$ cat config.mk
export PLATFORM = ihp-sg13g2
export DESIGN_NAME = friet_c_lwc_deserializer_in
export DESIGN_NICKNAME = d
export VERILOG_FILES = /design/src/rtl/friet_c_lwc_deserializer_in.sv
export SDC_FILE = /design/constraint.sdc
export NUM_CORES = 1
export LEC_CHECK = 0
export ABC_AREA = 1
export BUFFER_PORTS_ARGS = -buffer_cell sg13g2_buf_2
export CELL_PAD_IN_SITES_DETAIL_PLACEMENT = 2
export CELL_PAD_IN_SITES_GLOBAL_PLACEMENT = 2
export CORE_MARGIN = 24
export CORE_UTILIZATION = 31
export DETAILED_ROUTE_END_ITERATION = 7
export PLACE_DENSITY_LB_ADDON = 0.1
export SLEW_MARGIN = 30
export SYNTH_ARGS = -nofsm -noshare
export SYNTH_HDL_FRONTEND = slang
export SYNTH_SLANG_ARGS = --single-unit
$ cat constraint.sdc
create_clock -name clk -period 1.1 [get_ports clk]
set_clock_uncertainty 0.15 [all_clocks]
set_input_delay 0.165 -clock clk [delete_from_list [all_inputs] [get_ports clk]]
set_output_delay 0.165 -clock clk [all_outputs]
set_load 0.02 [all_outputs]
$ cat src/rtl/friet_c_lwc_deserializer_in.sv
// Packs G_WIDTH-bit input words into G_BLOCK_WORDS-word blocks, zero-padding a
// short final block and flagging the block that holds the message's last word.
module friet_c_lwc_deserializer_in #(
    parameter int G_WIDTH       = 32,
    parameter int G_BLOCK_WORDS = 4,
    localparam int CW           = $clog2(G_BLOCK_WORDS + 1)
) (
    input  logic                               clk,
    input  logic                               rst,
    input  logic [G_WIDTH-1:0]                 din,
    input  logic                               din_last,
    input  logic                               din_valid,
    output logic                               din_ready,
    output logic [G_WIDTH*G_BLOCK_WORDS-1:0]   block_out,
    output logic [CW-1:0]                      block_words,
    output logic                               block_last,
    output logic                               block_valid,
    input  logic                               block_ready
);

    // state | meaning
    // FILL  | collecting words into the block, block_valid=0
    // FULL  | holding a finished block for downstream, block_valid=1
    typedef enum logic {FILL, FULL} state_t;

    state_t                             state, state_nxt;
    logic [CW-1:0]                      count, count_nxt;
    logic [G_WIDTH*G_BLOCK_WORDS-1:0]   data_q, data_nxt;
    logic                               last_q, last_nxt;
    logic                               in_xfer, out_xfer;

    assign block_valid = (state == FULL);
    // In FULL a word can only enter when the held block leaves on the same edge.
    assign din_ready   = !rst && ((state == FILL) || block_ready);
    assign in_xfer     = din_valid && din_ready;
    assign out_xfer    = block_valid && block_ready;

    assign block_out   = data_q;
    assign block_words = count;
    assign block_last  = last_q;

    always_comb begin
        state_nxt = state;
        count_nxt = count;
        data_nxt  = data_q;
        last_nxt  = last_q;
        case (state)
            FILL: begin
                if (in_xfer) begin
                    for (int i = 0; i < G_BLOCK_WORDS; i++) begin
                        if (count == CW'(i)) begin
                            data_nxt[i*G_WIDTH +: G_WIDTH] = din;
                        end
                    end
                    count_nxt = count + CW'(1);
                    if ((count == CW'(G_BLOCK_WORDS - 1)) || din_last) begin
                        state_nxt = FULL;
                        last_nxt  = din_last;
                    end
                end
            end
            FULL: begin
                if (out_xfer) begin
                    state_nxt = FILL;
                    count_nxt = '0;
                    data_nxt  = '0;
                    last_nxt  = 1'b0;
                    if (in_xfer) begin
                        data_nxt[G_WIDTH-1:0] = din;
                        count_nxt             = CW'(1);
                        if (din_last) begin
                            state_nxt = FULL;
                            last_nxt  = 1'b1;
                        end
                    end
                end
            end
            default: state_nxt = FILL;
        endcase
    end

    always_ff @(posedge clk) begin
        if (rst) begin
            state  <= FILL;
            count  <= '0;
            data_q <= '0;
            last_q <= 1'b0;
        end else begin
            state  <= state_nxt;
            count  <= count_nxt;
            data_q <= data_nxt;
            last_q <= last_nxt;
        end
    end

endmodule

$ cat ihp-sg13g2_excerpts/config.mk
# From ihp-sg13g2/config.mk (excerpt)
# A value set with ?= is a default, which the design's own settings replace.
export DONT_USE_CELLS += \
sg13g2_lgcp_1 \
sg13g2_sighold \
sg13g2_slgcp_1 \
sg13g2_dfrbp_2
export CORE_MARGIN ?= 17.5
export PLACE_DENSITY ?= 0.65
export MIN_ROUTING_LAYER    ?= Metal2
export MAX_ROUTING_LAYER    ?= Metal5
$ cat ihp-sg13g2_excerpts/tech.lef
# From ihp-sg13g2/lef/sg13g2_tech.lef (excerpt)
LAYER Metal2
  TYPE ROUTING ;
  DIRECTION VERTICAL ;
  PITCH 0.48 ;
  WIDTH 0.20 ;
END Metal2
LAYER Metal3
  TYPE ROUTING ;
  DIRECTION HORIZONTAL ;
  PITCH 0.42 ;
  WIDTH 0.20 ;
END Metal3
LAYER Metal4
  TYPE ROUTING ;
  DIRECTION VERTICAL ;
  PITCH 0.48 ;
  WIDTH 0.20 ;
END Metal4
LAYER Metal5
  TYPE ROUTING ;
  DIRECTION HORIZONTAL ;
  PITCH 0.42 ;
  WIDTH 0.20 ;
END Metal5
# From ihp-sg13g2/lef/sg13g2_stdcell.lef (excerpt)
SITE CoreSite
  CLASS CORE ;
  SIZE 0.48 BY 3.78 ;
END CoreSite
$ cat ihp-sg13g2_excerpts/setRC.tcl
# From ihp-sg13g2/setRC.tcl (excerpt)
# Resistance in kohm and capacitance in pF, per um of wire. Final timing uses extracted values instead.
set_layer_rc -layer Metal2 -resistance 2.53519E-03 -capacitance 1.69121E-04
set_layer_rc -layer Metal3 -resistance 1.54329E-03 -capacitance 1.82832E-04
set_layer_rc -layer Metal4 -resistance 6.31424E-04 -capacitance 1.66454E-04
set_layer_rc -layer Metal5 -resistance 6.84051E-04 -capacitance 8.57431E-05
set_wire_rc -signal -resistance 2.07259E-03 -capacitance 1.73072E-04
set_wire_rc -clock -resistance 2.48603E-03 -capacitance 1.44812E-04
$ cat ihp-sg13g2_excerpts/cells.lib
/* Excerpt of the cell library that the flow read, with its values unchanged. Cells: for some kinds
   of gate, the type with the most total area after synthesis of the first run. It also covers part
   of the worst setup path after layout of the first run. Delay tables are given for some arcs of
   that path. Further tables are examples, with their first few index points only. Other cells,
   attributes and tables are omitted. */
/* ihp-sg13g2/lib/sg13g2_stdcell_typ_1p20V_25C.lib */
library (sg13g2_stdcell_typ_1p20V_25C) {
  delay_model : table_lookup;
  capacitive_load_unit (1,pf);
  leakage_power_unit : "1pW";
  time_unit : "1ns";
  voltage_unit : "1V";
  nom_temperature : 25;
  nom_voltage : 1.2;
  operating_conditions (sg13g2_stdcell_typ_1p20V_25C) {
    process : 1;
    temperature : 25;
    voltage : 1.2;
  }
  lu_table_template (TIMING_DELAY_7x7ds1) {
    variable_1 : input_net_transition;
    variable_2 : total_output_net_capacitance;
  }
  power_lut_template (passive_POWER_7x1ds1) {
    variable_1 : input_transition_time;
  }
  cell (sg13g2_a21oi_1) {
    area : 9.072;
    cell_leakage_power : 114.477;
    pin (Y) {
      direction : "output";
      function : "!((A1*A2)+B1)";
      max_capacitance : 0.3;
    }
    pin (A1) {
      direction : "input";
      capacitance : 0.00301392;
      rise_capacitance : 0.00298592;
      fall_capacitance : 0.00304192;
    }
    pin (A2) {
      direction : "input";
      capacitance : 0.00304949;
      rise_capacitance : 0.00309582;
      fall_capacitance : 0.00300316;
    }
    pin (B1) {
      direction : "input";
      capacitance : 0.00287829;
      rise_capacitance : 0.0029488;
      fall_capacitance : 0.00280779;
    }
  }
  cell (sg13g2_buf_8) {
    area : 23.5872;
    pin (X) {
      direction : "output";
      function : "A";
      max_capacitance : 2.4;
      timing () {
        related_pin : "A";
        timing_sense : positive_unate;
        timing_type : combinational;
        cell_rise (TIMING_DELAY_7x7ds1) {
          index_1 ("0.0186, 0.0966, 0.174, 0.3294, 0.6408, 1.263, 2.5074");
          index_2 ("0.001, 0.1872, 0.312, 0.5184, 0.864, 1.44, 2.4");
          values ( \
            "0.0558704, 0.128711, 0.172578, 0.244419, 0.365035, 0.565099, 0.898737", \
            "0.0936785, 0.167695, 0.211413, 0.283443, 0.403843, 0.604508, 0.938082", \
            "0.118276, 0.194256, 0.23788, 0.309986, 0.430223, 0.630608, 0.964049", \
            "0.153844, 0.234287, 0.277558, 0.348997, 0.468887, 0.668695, 1.00243", \
            "0.202884, 0.292883, 0.335451, 0.406911, 0.526009, 0.725633, 1.05896", \
            "0.269509, 0.377137, 0.419155, 0.489546, 0.608051, 0.806617, 1.13888", \
            "0.359444, 0.487487, 0.536873, 0.606497, 0.725066, 0.923544, 1.25452" \
          );
        }
      }
    }
    pin (A) {
      direction : "input";
      capacitance : 0.00856578;
      rise_capacitance : 0.00870885;
      fall_capacitance : 0.00842272;
    }
  }
  cell (sg13g2_dfrbpq_1) {
    area : 48.9888;
    cell_leakage_power : 510.516;
    pin (Q) {
      direction : "output";
      function : "IQ";
      max_capacitance : 0.3;
    }
    pin (CLK) {
      direction : "input";
      capacitance : 0.00276968;
      rise_capacitance : 0.00296935;
      fall_capacitance : 0.00253673;
      internal_power () {
        rise_power (passive_POWER_7x1ds1) {
          index_1 ("0.0186, 0.0966, 0.174");
          values ( \
            "0.0110468, 0.0106605, 0.0106869" \
          );
        }
      }
    }
    pin (D) {
      direction : "input";
      capacitance : 0.00141962;
      rise_capacitance : 0.00140953;
      fall_capacitance : 0.00142972;
    }
    pin (RESET_B) {
      direction : "input";
      capacitance : 0.00508666;
      rise_capacitance : 0.00509659;
      fall_capacitance : 0.00507838;
    }
    ff (IQ,IQN) {
      clear : "RESET_B'";
      clocked_on : "CLK";
      next_state : "D";
    }
  }
  cell (sg13g2_nand2_1) {
    area : 7.2576;
    cell_leakage_power : 81.2456;
    pin (Y) {
      direction : "output";
      function : "!(A*B)";
      max_capacitance : 0.3;
    }
    pin (A) {
      direction : "input";
      capacitance : 0.00288593;
      rise_capacitance : 0.00292764;
      fall_capacitance : 0.00284422;
    }
    pin (B) {
      direction : "input";
      capacitance : 0.00297812;
      rise_capacitance : 0.00309603;
      fall_capacitance : 0.0028602;
    }
  }
  cell (sg13g2_nand4_1) {
    area : 10.8864;
    pin (Y) {
      direction : "output";
      function : "!(A*B*C*D)";
      max_capacitance : 0.3;
      timing () {
        related_pin : "B";
        timing_sense : negative_unate;
        timing_type : combinational;
        cell_fall (TIMING_DELAY_7x7ds1) {
          index_1 ("0.0186, 0.0966, 0.174, 0.3294, 0.6408, 1.263, 2.5074");
          index_2 ("0.001, 0.0234, 0.039, 0.0648, 0.108, 0.18, 0.3");
          values ( \
            "0.0712232, 0.249198, 0.371532, 0.573904, 0.912287, 1.4768, 2.41725", \
            "0.0971045, 0.281225, 0.404159, 0.607289, 0.945852, 1.51009, 2.45048", \
            "0.115536, 0.311595, 0.435433, 0.638403, 0.97753, 1.54208, 2.48256", \
            "0.142168, 0.366828, 0.495835, 0.701153, 1.0408, 1.60588, 2.54714", \
            "0.179651, 0.458491, 0.602686, 0.821321, 1.16821, 1.73442, 2.67545", \
            "0.235331, 0.597597, 0.774187, 1.02576, 1.4034, 1.98936, 2.93715", \
            "0.322433, 0.80121, 1.02814, 1.34115, 1.78887, 2.44142, 3.4374" \
          );
        }
      }
    }
    pin (A) {
      direction : "input";
      capacitance : 0.00287103;
      rise_capacitance : 0.00290247;
      fall_capacitance : 0.00283958;
    }
    pin (B) {
      direction : "input";
      capacitance : 0.00301034;
      rise_capacitance : 0.00310698;
      fall_capacitance : 0.00291369;
    }
    pin (C) {
      direction : "input";
      capacitance : 0.00302907;
      rise_capacitance : 0.00313842;
      fall_capacitance : 0.00291972;
    }
    pin (D) {
      direction : "input";
      capacitance : 0.00299934;
      rise_capacitance : 0.00312127;
      fall_capacitance : 0.00287742;
    }
  }
  cell (sg13g2_nor2_1) {
    area : 7.2576;
    cell_leakage_power : 82.9235;
    pin (Y) {
      direction : "output";
      function : "!(A+B)";
      max_capacitance : 0.3;
    }
    pin (A) {
      direction : "input";
      capacitance : 0.00304068;
      rise_capacitance : 0.00301218;
      fall_capacitance : 0.00306918;
    }
    pin (B) {
      direction : "input";
      capacitance : 0.00291906;
      rise_capacitance : 0.00299277;
      fall_capacitance : 0.00284534;
    }
  }
}
== Word-level counts from Yosys, hierarchy flattened ==
Index checks and enable logic that the tools add are counted.

* Logic and storage cells: 54
* Input port bits: 37
* Register bits after elaboration: 133

* Reduce and logical (&&, ||, !) cells: 13
* Equal/unequal tests: 10
* Bitwise operators: 1
* Muxes and demuxes: 22
* $add $sub $neg: 1

{| class="wikitable"
|+ Operators with widths
! kind !! count
|-
| 128-bit 2-to-1 mux || 2
|-
| 128-bit case mux with 2 select lines || 1
|-
| 32-bit 2-to-1 mux || 5
|-
| 3-bit AND reduction || 5
|-
| 2-bit by 1-bit != test with 1-bit output, second input constant || 6
|-
| 1-bit 2-to-1 mux || 9
|-
| 3-bit by 2-bit equality test with 1-bit output, second input constant || 2
|-
| 3-bit 2-to-1 mux || 2
|-
| 3-bit case mux with 2 select lines || 1
|-
| 1-bit case mux with 2 select lines || 2
|-
| 3-bit by 1-bit adder with 3-bit output, second input constant || 1
|-
| 3-bit by 1-bit equality test with 1-bit output, second input constant || 1
|-
| 1-bit logical AND || 3
|-
| 3-bit zero test || 1
|-
| 1-bit logical OR || 2
|-
| 2-bit != test, second input constant || 1
|-
| 2-bit AND reduction || 1
|-
| 1-bit zero test || 1
|-
| 1-bit inverter || 1
|}

== Longest topological paths before layout ==
Gate-level depths: netlist of the first run.

* Depth after elaboration: 7
* Mapped depth: 10

== Least setup slack after synthesis of the first run ==
Ideal clock, no wire load.

* Path kind: register to register
* Start: register count[0], in the netlist block_words[0]
* End: register data_q[100], in the netlist block_out[100]
* Stages on the path, launching flop included: 9
* Arrival time: 0.931 ns
* Path slack: -0.107 ns
* Period minus slack after synthesis: 1.207 ns
* Cell sequence: dfrbpq_1 > buf_4 > nand2_1 > nor2_1 > nor2b_1 > buf_2 > buf_8 > nand2_1 > a21oi_1

* Longest elaborated chain between the ends: 3

{| class="wikitable"
|+ RTL lines
! what !! RTL line !! RTL
|-
| start, declared || 27 || <nowiki>logic [CW-1:0] count, count_nxt;</nowiki>
|-
| start signal, assigned || 90 || <nowiki>count <= count_nxt;</nowiki>
|-
| 3-bit by 2-bit equality test with 1-bit output || 51 || <nowiki>if (count == CW'(i)) begin</nowiki>
|-
| 2-bit by 1-bit != test with 1-bit output (no line) || -- ||
|-
| 3-bit AND reduction (no line) || -- ||
|-
| end signal, assigned || 91 || <nowiki>data_q <= data_nxt;</nowiki>
|-
| end, declared || 28 || <nowiki>logic [G_WIDTH*G_BLOCK_WORDS-1:0] data_q, data_nxt;</nowiki>
|}

Every way passes these cells.
A chain may end at the register's enable or synchronous reset.

== Final worst setup path of the first run ==
* Start: register state, in the netlist block_valid
* End: register data_q[11], in the netlist block_out[11]

* Longest elaborated chain between the ends: 7
* Elaborated cells between the ends (all ways): 12

{| class="wikitable"
|+ RTL lines
! what !! RTL line !! RTL
|-
| start, declared || 26 || <nowiki>state_t state, state_nxt;</nowiki>
|-
| start signal, assigned || 89 || <nowiki>state <= state_nxt;</nowiki>
|-
| 1-bit inverter || -- ||
|-
| 1-bit logical OR || 34 || <nowiki>assign din_ready = !rst && ((state == FILL) || block_ready);</nowiki>
|-
| 1-bit logical AND || 34 ||
|-
| 1-bit logical AND || 35 || <nowiki>assign in_xfer = din_valid && din_ready;</nowiki>
|-
| 32-bit 2-to-1 mux || 68 || <nowiki>if (in_xfer) begin</nowiki>
|-
| 128-bit 2-to-1 mux || 63 || <nowiki>if (out_xfer) begin</nowiki>
|-
| 128-bit case mux with 2 select lines || 47 || <nowiki>case (state)</nowiki>
|}

Several ways; a longest one is shown, not always the timed one. The select of a mux whose other input is x is not followed.

== Use of the excerpt's cells after synthesis of the first run ==
{| class="wikitable"
|+ Cells by type
! cell !! count !! area (µm²)
|-
| dfrbpq_1 || 133 || 6,515.5
|-
| nand2_1 || 200 || 1,451.5
|-
| nor2_1 || 123 || 892.7
|-
| a21oi_1 || 78 || 707.6
|-
| buf_8 || 14 || 330.2
|-
| nand4_1 || 1 || 10.9
|-
| types not in the excerpt (19) || 208 || 1,934.2
|-
| total || 757 || 11,842.6
|}

== Worst setup path after layout of the first run, arc by arc ==
Extracted parasitics: loads include the wires, and delays are computed at the effective capacitance, not at the whole load.

* Path kind: register to register
* Clock arrival at the launching flip-flop: 0.3669 ns

{| class="wikitable"
|+ Arc by arc
! cell !! pins !! edges !! input wire delay (ns) !! slew at the input (ns) !! output load (pF) !! arc delay (ns) !! arrival at the output (ns)
|-
| dfrbpq_2 || CLK->Q || rise->fall || 0.0000 || 0.0235 || 0.0302 || 0.2086 || 0.5756
|-
| inv_4 || A->Y || fall->rise || 0.0004 || 0.0586 || 0.0240 || 0.0443 || 0.6202
|-
| nand4_1 || B->Y || rise->fall || 0.0005 || 0.0373 || 0.0081 || 0.1340 || 0.7547
|-
| buf_2 || A->X || fall->fall || 0.0001 || 0.1220 || 0.0101 || 0.1177 || 0.8725
|-
| nand2_2 || B->Y || fall->rise || 0.0001 || 0.0314 || 0.0145 || 0.0488 || 0.9214
|-
| buf_8 || A->X || rise->rise || 0.0001 || 0.0457 || 0.0553 || 0.0898 || 1.0113
|-
| nand2_2 || B->Y || rise->fall || 0.0012 || 0.0403 || 0.0433 || 0.1353 || 1.1478
|-
| inv_8 || A->Y || fall->rise || 0.0004 || 0.1492 || 0.0988 || 0.0925 || 1.2407
|-
| buf_16 || A->X || rise->rise || 0.0040 || 0.0822 || 0.0354 || 0.0935 || 1.3382
|-
| nor2_2 || B->Y || rise->fall || 0.0003 || 0.0254 || 0.0110 || 0.0346 || 1.3731
|-
| nor2_2 || A->Y || fall->rise || 0.0002 || 0.0334 || 0.0062 || 0.0596 || 1.4329
|}

* Arrival time: 1.4330 ns
* Required time: 1.1914 ns
* Path slack: -0.2416 ns

==> results of run 1 <==
## stage by stage
step | hold WS, ps | setup slack (ps) | cells
2_1_floorplan | 118 | -21.3 | 889
3_3_place_gp | 142 | -235 | 1133
3_5_place_dp | 148 | -345 | 1135
4_1_cts | 2.21 | -211 | 1248
5_1_grt | 36.9 | -326 | 1249
6_report | 30.9 | -242 | 1249
## kinds of logic (layout without fill, tap and decap cells)
logic type,after synthesis,count (layout),synth area share
AND/OR/NAND/NOR,467,467,0.311
flip-flops,133,133,0.550
AO/OA/AOI/OAI,79,79,0.0605
buffers and inverters,75,435,0.0751
XOR/XNOR,2,2,0.00245
other,1,133,0.000613
## cell type report
cell class,count,share of cell area
inverters,9,0.00513
multi-input cells,548,0.258
clock buffers,51,0.0781
clock inverters,5,0.00140
flip-flops and latches,133,0.336
tie cells,133,0.0497
repair buffers,370,0.272
## power groups by stage
stage / sequential, mW / combinational [mW] / clock, mW
after CTS: 6.86 / 1.43 / 6.31
after detailed placement: 6.90 / 1.13 / 0
after floorplan: 6.99 / 0.503 / 0
after global placement: 6.90 / 1.11 / 0
after global routing: 6.87 / 1.63 / 6.57
final: 6.86 / 1.49 / 6.26
## per-layer routing
| layer | vias up | track usage | wire, µm |
|---|---|---|---|
| Metal2 | 2908 | 0.204 | 20700 |
| Metal5 | - | 0 | 0 |
| Metal1 | 3413 | - | - |
| Metal3 | 22 | 0.142 | 17600 |
| Metal4 | 0 | 0 | 78 |
## path summary, 6_finish.rpt
check / from / endpoint / slack (ps)
max: block_valid / block_out[11] / -240
min: rst / block_out[15] / 30
max reg2reg: block_valid / block_out[11] / -240
min reg2reg: block_out[58] / block_out[58] / 140
## registers in the layout, indices dropped and copies added (netlist names)
signal and count:
block_words 3, block_out 128, block_last 1, block_valid 1
## synth_stat cells
| master | n |
|---|---|
| inv_2 | 1 |
| buf_8 | 14 |
| nand2b_2 | 4 |
| nand3_1 | 123 |
| buf_2 | 16 |
| tiehi | 1 |
| xor2_1 | 1 |
| nand4_1 | 1 |
| o21ai_1 | 1 |
| a21oi_1 | 78 |
| nor2_2 | 2 |
| dfrbpq_1 | 133 |
| nor2_1 | 123 |
| inv_8 | 1 |
| nor3_1 | 3 |
| nand3b_1 | 1 |
| inv_1 | 4 |
| nand2_1 | 200 |
| nand2b_1 | 5 |
| nor2b_1 | 3 |
| inv_4 | 3 |
| buf_1 | 26 |
| nand2_2 | 2 |
| buf_4 | 10 |
| xnor2_1 | 1 |
## timing repair
item                       CTS  global route
hold endpoints to repair   119             0
setup buffers               28            12
setup endpoints to repair  136           138
resized for setup          185            90
hold buffers                35             0
cloned                       0             0
pin swaps                   63            43
## worst max-delay path, delay by kind of cell, from the launching register on
family                 cells  cell delay, ps
DFF                        1             210
buffers and inverters      5             430
and+or+nand+nor            5             410
==> reports/qor.yml, run 1 <==
wire_per_inst_um: 30.7
drt-initial-drc-count: 249
num_rows: 51
die_h_um: 243
fin_util: 0.516
wirelength_um: 38300
setup_tns_ps: -24260
layout.area.seq_um2: 6520
worstPathRequired_ps: 1190
pin_count: 171
post-route-period-util: 1.22
slowest_stage: "dfrbpq_2"
cts_sinks: 133
design_area_um2: 19400
initial_core_util: 0.314
n_antenna_cell: 0
rr_worst_depth: 10
powerDensity_nw_per_um2: 752
vias: 6343
path_class: "register to register"
p_int_mw: 11.8
syn_area_um2: 11800
tapCellCount: 0
worstMarginPinSlew_ps: 243
slew_headroom: 0.903
clockPowerShare: 0.428
grt_overflow: 0
first_pass_iters: 4
final_common_cell: "buf_2"
worstSetupEndpointType: "register"
cts_htree_levels: 5
drv_slew: 0
outcome: "finished with violations"
p_sw_mw: 2.78
violations: "fanout limit, setup timing"
core_um2: 37700
crit_path_cell_trace: "inv_4, nand4_1, buf_2, nand2_2, buf_8, nand2_2, inv_8, buf_16, nor2_2, nor2_2"
power.share.sequential: 0.470
path_max_fanout: 7
grt_pass1_wl_um: 56000
maxCapViolCount: 0
gp_congestion: 0.528
cts_tree: "done"
totalPowerFinal_mw: 14.6
grt_max_degree: 17
synth_area_leaders: "dfrbpq_1 (55%), nand2_1 (12%), nand3_1 (9.4%)"
syn_inst: 757
syn2layout_area_growth_pct: 64.1
setup_ws_ps: -242
grt_pass1_vias: 7277
drv_fanout: 1
p_leak_nw: 1290
yosysSeqAreaShare: 0.550
clk_path_buf_depth: 3
max-vdd-ir-drop_v: 0.0238
root_buffer: "buf_8"
holdPathStages: 5
worstSkewPairLatency_ps: 370
final_antenna_net_count: 0
fmax_mhz: 745
portBuffers: 170
antenna_found_initial: 0
grt_use_total: 0.0848
grt_setup_unrepaired: "true"
drive_gt1_frac: 0.390
worstHoldPathType: "input port to register"
cp_data_arrival_time_ps: 1430
synth_area_leader_cell: "dfrbpq_1"
clk_pin_slew_ps: 30
nFillCells: 2361
yosys_warnings: 1
final_cell_mix: "buf_2 (187), nand2_1 (151), tiehi (133), dfrbpq_1 (129), nand3_1 (123)"
avgSynthCellArea_um2: 15.6
max_stage_delay_ps: 210
multi_input_area_um2: 5020
synth_top_cell_area_share: 0.550
fin_nets: 1281
setup_viol: 134
comb_power_share: 0.102
via_per_inst: 5.08
synth_cell_types: 25
period_minus_slack_ps: 1340
numCtsBuffers: 49
hpwl_um: 28300
hold_violations: 0
die-area_um2: 59300
p_sw_frac: 0.190
ys_ff_latch: 133
drc_errors: 0
die_w_um: 243
start_kind: "register"
place_area_um2: 15300
Power figures use the tool's default switching activity.
==> run 2: changes to the inputs <==
--- a/config.mk
+++ b/config.mk
@@ -8,4 +8,5 @@
 export ABC_AREA = 1
 export BUFFER_PORTS_ARGS = -buffer_cell sg13g2_buf_2
+export CAP_MARGIN = 30
 export CELL_PAD_IN_SITES_DETAIL_PLACEMENT = 2
 export CELL_PAD_IN_SITES_GLOBAL_PLACEMENT = 2
==> constraint.sdc (replaced) <==
create_clock -name clk -period 1.1 [get_ports clk]
set_clock_uncertainty 0.15 [all_clocks]
set_input_delay 0.055 -clock clk [delete_from_list [all_inputs] [get_ports clk]]
set_output_delay 0.055 -clock clk [all_outputs]
set_load 0.02 [all_outputs]
==> reports/qor.yml, run 2 (same netlist as run 1, synthesis figures left out) <==
fin_nets: 1279  # was 1281
worstSetupEndpointType: "register"  # unchanged
hp-start: "din_valid"  # was rst
outcome: "finished with violations"  # unchanged
holdWs_ps: 13.0  # was 30.9 ps
crit_buf_inv: 4  # was 5
tapCellCount: 0  # unchanged
pin_count: 171  # unchanged
clk_pin_slew_ps: 30  # about the same
drv_slew: 0  # unchanged
place_area_um2: 15200  # was 15300 µm²
wire_per_inst_um: 30.5  # was 30.7 µm
reg2reg_slack_ps: -180  # was -240 ps
path_class: "register to register"  # unchanged
antenna_found_initial: 0  # unchanged
hold_violations: 0  # unchanged
first_pass_iters: 4  # unchanged
finalNonFillerCells: 1248  # was 1249
max_stage_delay_ps: 210  # about the same
crit_path_cell_trace: "inv_4, buf_8, nor2_2, nor3_2, nand3_1, buf_8, buf_16, nand3_1, a21oi_2"  # was inv_4, nand4_1, buf_2, nand2_2, buf_8, nand2_2, inv_8, buf_16, nor2_2, nor2_2
worstPathRequired_ps: 1200  # was 1190 ps
dr_wl_metal4_um: 385  # was 78 µm
num_rows: 51  # unchanged
dp_cells: 1129  # was 1135
cts_htree_levels: 5  # unchanged
initial_core_util: 0.314  # unchanged
start_kind: "register"  # unchanged
layout.area.seq_um2: 6520  # unchanged
violations: "fanout limit, setup timing"  # unchanged
drc_errors: 0  # unchanged
vias: 6385  # was 6343
slowest_stage: "dfrbpq_2"  # unchanged
reg2reg_to: "block_out[96]"  # was block_out[11]
via_per_inst: 5.12  # was 5.08
worstSkewPairLatency_ps: 380  # was 370 ps
grt_use_total: 0.0846  # was 0.0848
cp_data_arrival_time_ps: 1370  # was 1430 ps
totalPowerFinal_mw: 14.6  # about the same
post-route-period-util: 1.16  # was 1.22
design_area_um2: 19400  # about the same
drv_fanout: 1  # unchanged
rr_startpoint: "block_valid"  # unchanged
portBuffers: 170  # unchanged
setup_ws_ps: -176  # was -242 ps
rr_worst_depth: 9  # was 10
wl_metal2_um: 20500  # was 20700 µm
nFillCells: 2351  # was 2361
path_delay_family: "simple AND/OR/NAND/NOR gates"  # was buffers and inverters
gp_congestion: 0.518  # was 0.528
worstMarginPinSlew_ps: 213  # was 243 ps
numCtsBuffers: 49  # unchanged
root_buffer: "buf_8"  # unchanged
worstHoldPathType: "input port to register"  # unchanged
holdPathStages: 7  # was 5
p_leak_nw: 1290  # about the same
drt-initial-drc-count: 327  # was 249
dr_wl_metal3_um: 17100  # was 17600 µm
holdPathEnd: "block_words[1]"  # was block_out[15]
grt_pass1_wl_um: 55500  # was 56000 µm
die_w_um: 243  # unchanged
final_antenna_net_count: 0  # unchanged
n_antenna_cell: 0  # unchanged
final_cell_mix: "buf_2 (199), nand2_1 (141), tiehi (133), dfrbpq_1 (129), nand3_1 (123)"  # was buf_2 (187), nand2_1 (151), tiehi (133), dfrbpq_1 (129), nand3_1 (123)
grt_max_degree: 17  # unchanged
grt_overflow: 0  # unchanged
clk_path_buf_depth: 3  # unchanged
cp-startpoint: "block_valid"  # unchanged
slew_headroom: 0.915  # was 0.903
period_minus_slack_ps: 1280  # was 1340 ps
die-area_um2: 59300  # unchanged
wirelength_um: 38100  # was 38300 µm
grt_setup_unrepaired: "true"  # unchanged
setup_viol: 134  # unchanged
grt_pass1_vias: 7244  # was 7277
path_max_fanout: 8  # was 7
maxCapViolCount: 0  # unchanged
die_h_um: 243  # unchanged
largest_reg_flops: 128  # unchanged
fmax_mhz: 784  # was 745 MHz
cts_sinks: 133  # unchanged
syn2layout_area_growth_pct: 63.4  # was 64.1%
drive_gt1_frac: 0.411  # was 0.390
core_um2: 37700  # unchanged
hpwl_um: 28100  # was 28300 µm
multi_input_area_um2: 5090  # was 5020 µm²
final_common_cell: "buf_2"  # unchanged
max-vdd-ir-drop_v: 0.0175  # was 0.0238 V
cts_tree: "done"  # unchanged
powerDensity_nw_per_um2: 754  # was 752 nW/µm²
==> run 2: report_power, final <==
part / switching (mW) / total [mW] / internal (mW)
combinational: 0.780 / 1.46 / 0.683
clock: 1.92 / 6.28 / 4.35
sequential: 0.0725 / 6.86 / 6.79
total: 2.78 / 14.6 / 11.8
==> run 2: metrics by stage <==
stage	util	setup WS, ps	setup TNS [ps]
2_1_floorplan	-	-21.2	-948
3_3_place_gp	0.403	-108	-9210
3_5_place_dp	0.403	-204	-13410
4_1_cts	0.491	-118	-9450
5_1_grt	0.514	-246	-25640
6_report	0.514	-176	-15680
==> run 2: area by class of cell <==
cell class,instances,share of cell area
tie,133,0.0499
inverter,9,0.00637
sequential,133,0.337
clock buffer,52,0.0788
clock inverter,5,0.00141
timing repair buffer,368,0.264
multi-input combinational,548,0.263
==> run 2: how the worst max path moves through the flow <==
stage | slack (ps) | end | depth (start not counted)
4_1_cts | -120 | din_ready | 6
5_1_grt | -250 | block_out[103] | 9
3_3_place_gp | -110 | block_out[7] | 8
3_5_place_dp | -200 | block_out[41] | 10
2_1_floorplan | -20 | block_out[16] | 9
6_report | -180 | block_out[96] | 9
==> run 2: worst register-to-register path, stage by stage, from the launching register on <==
cell and delay, ps:
dfrbpq_2 210, inv_4 40, buf_8 70, nor2_2 30, nor3_2 130, nand3_1 150, buf_8 150, buf_16 90
nand3_1 50, a21oi_2 80
==> run 2: repair_timing <==
action | CTS | global route
endpoints found under the hold margin | 131 | 0
pin swaps | 51 | 56
hold buffers | 35 | 0
setup buffers | 15 | 18
endpoints found under the setup margin | 134 | 136
gates resized for setup | 165 | 128
==> run 2: layer usage <==
layer   share of wire  global-route usage  vias to the layer above
Metal4          0.010                   0                        2
Metal2           0.54               0.206                     2918
Metal5        0.00018                   0                        -
Metal3           0.45               0.139                       46
Metal1              -                   -                     3419
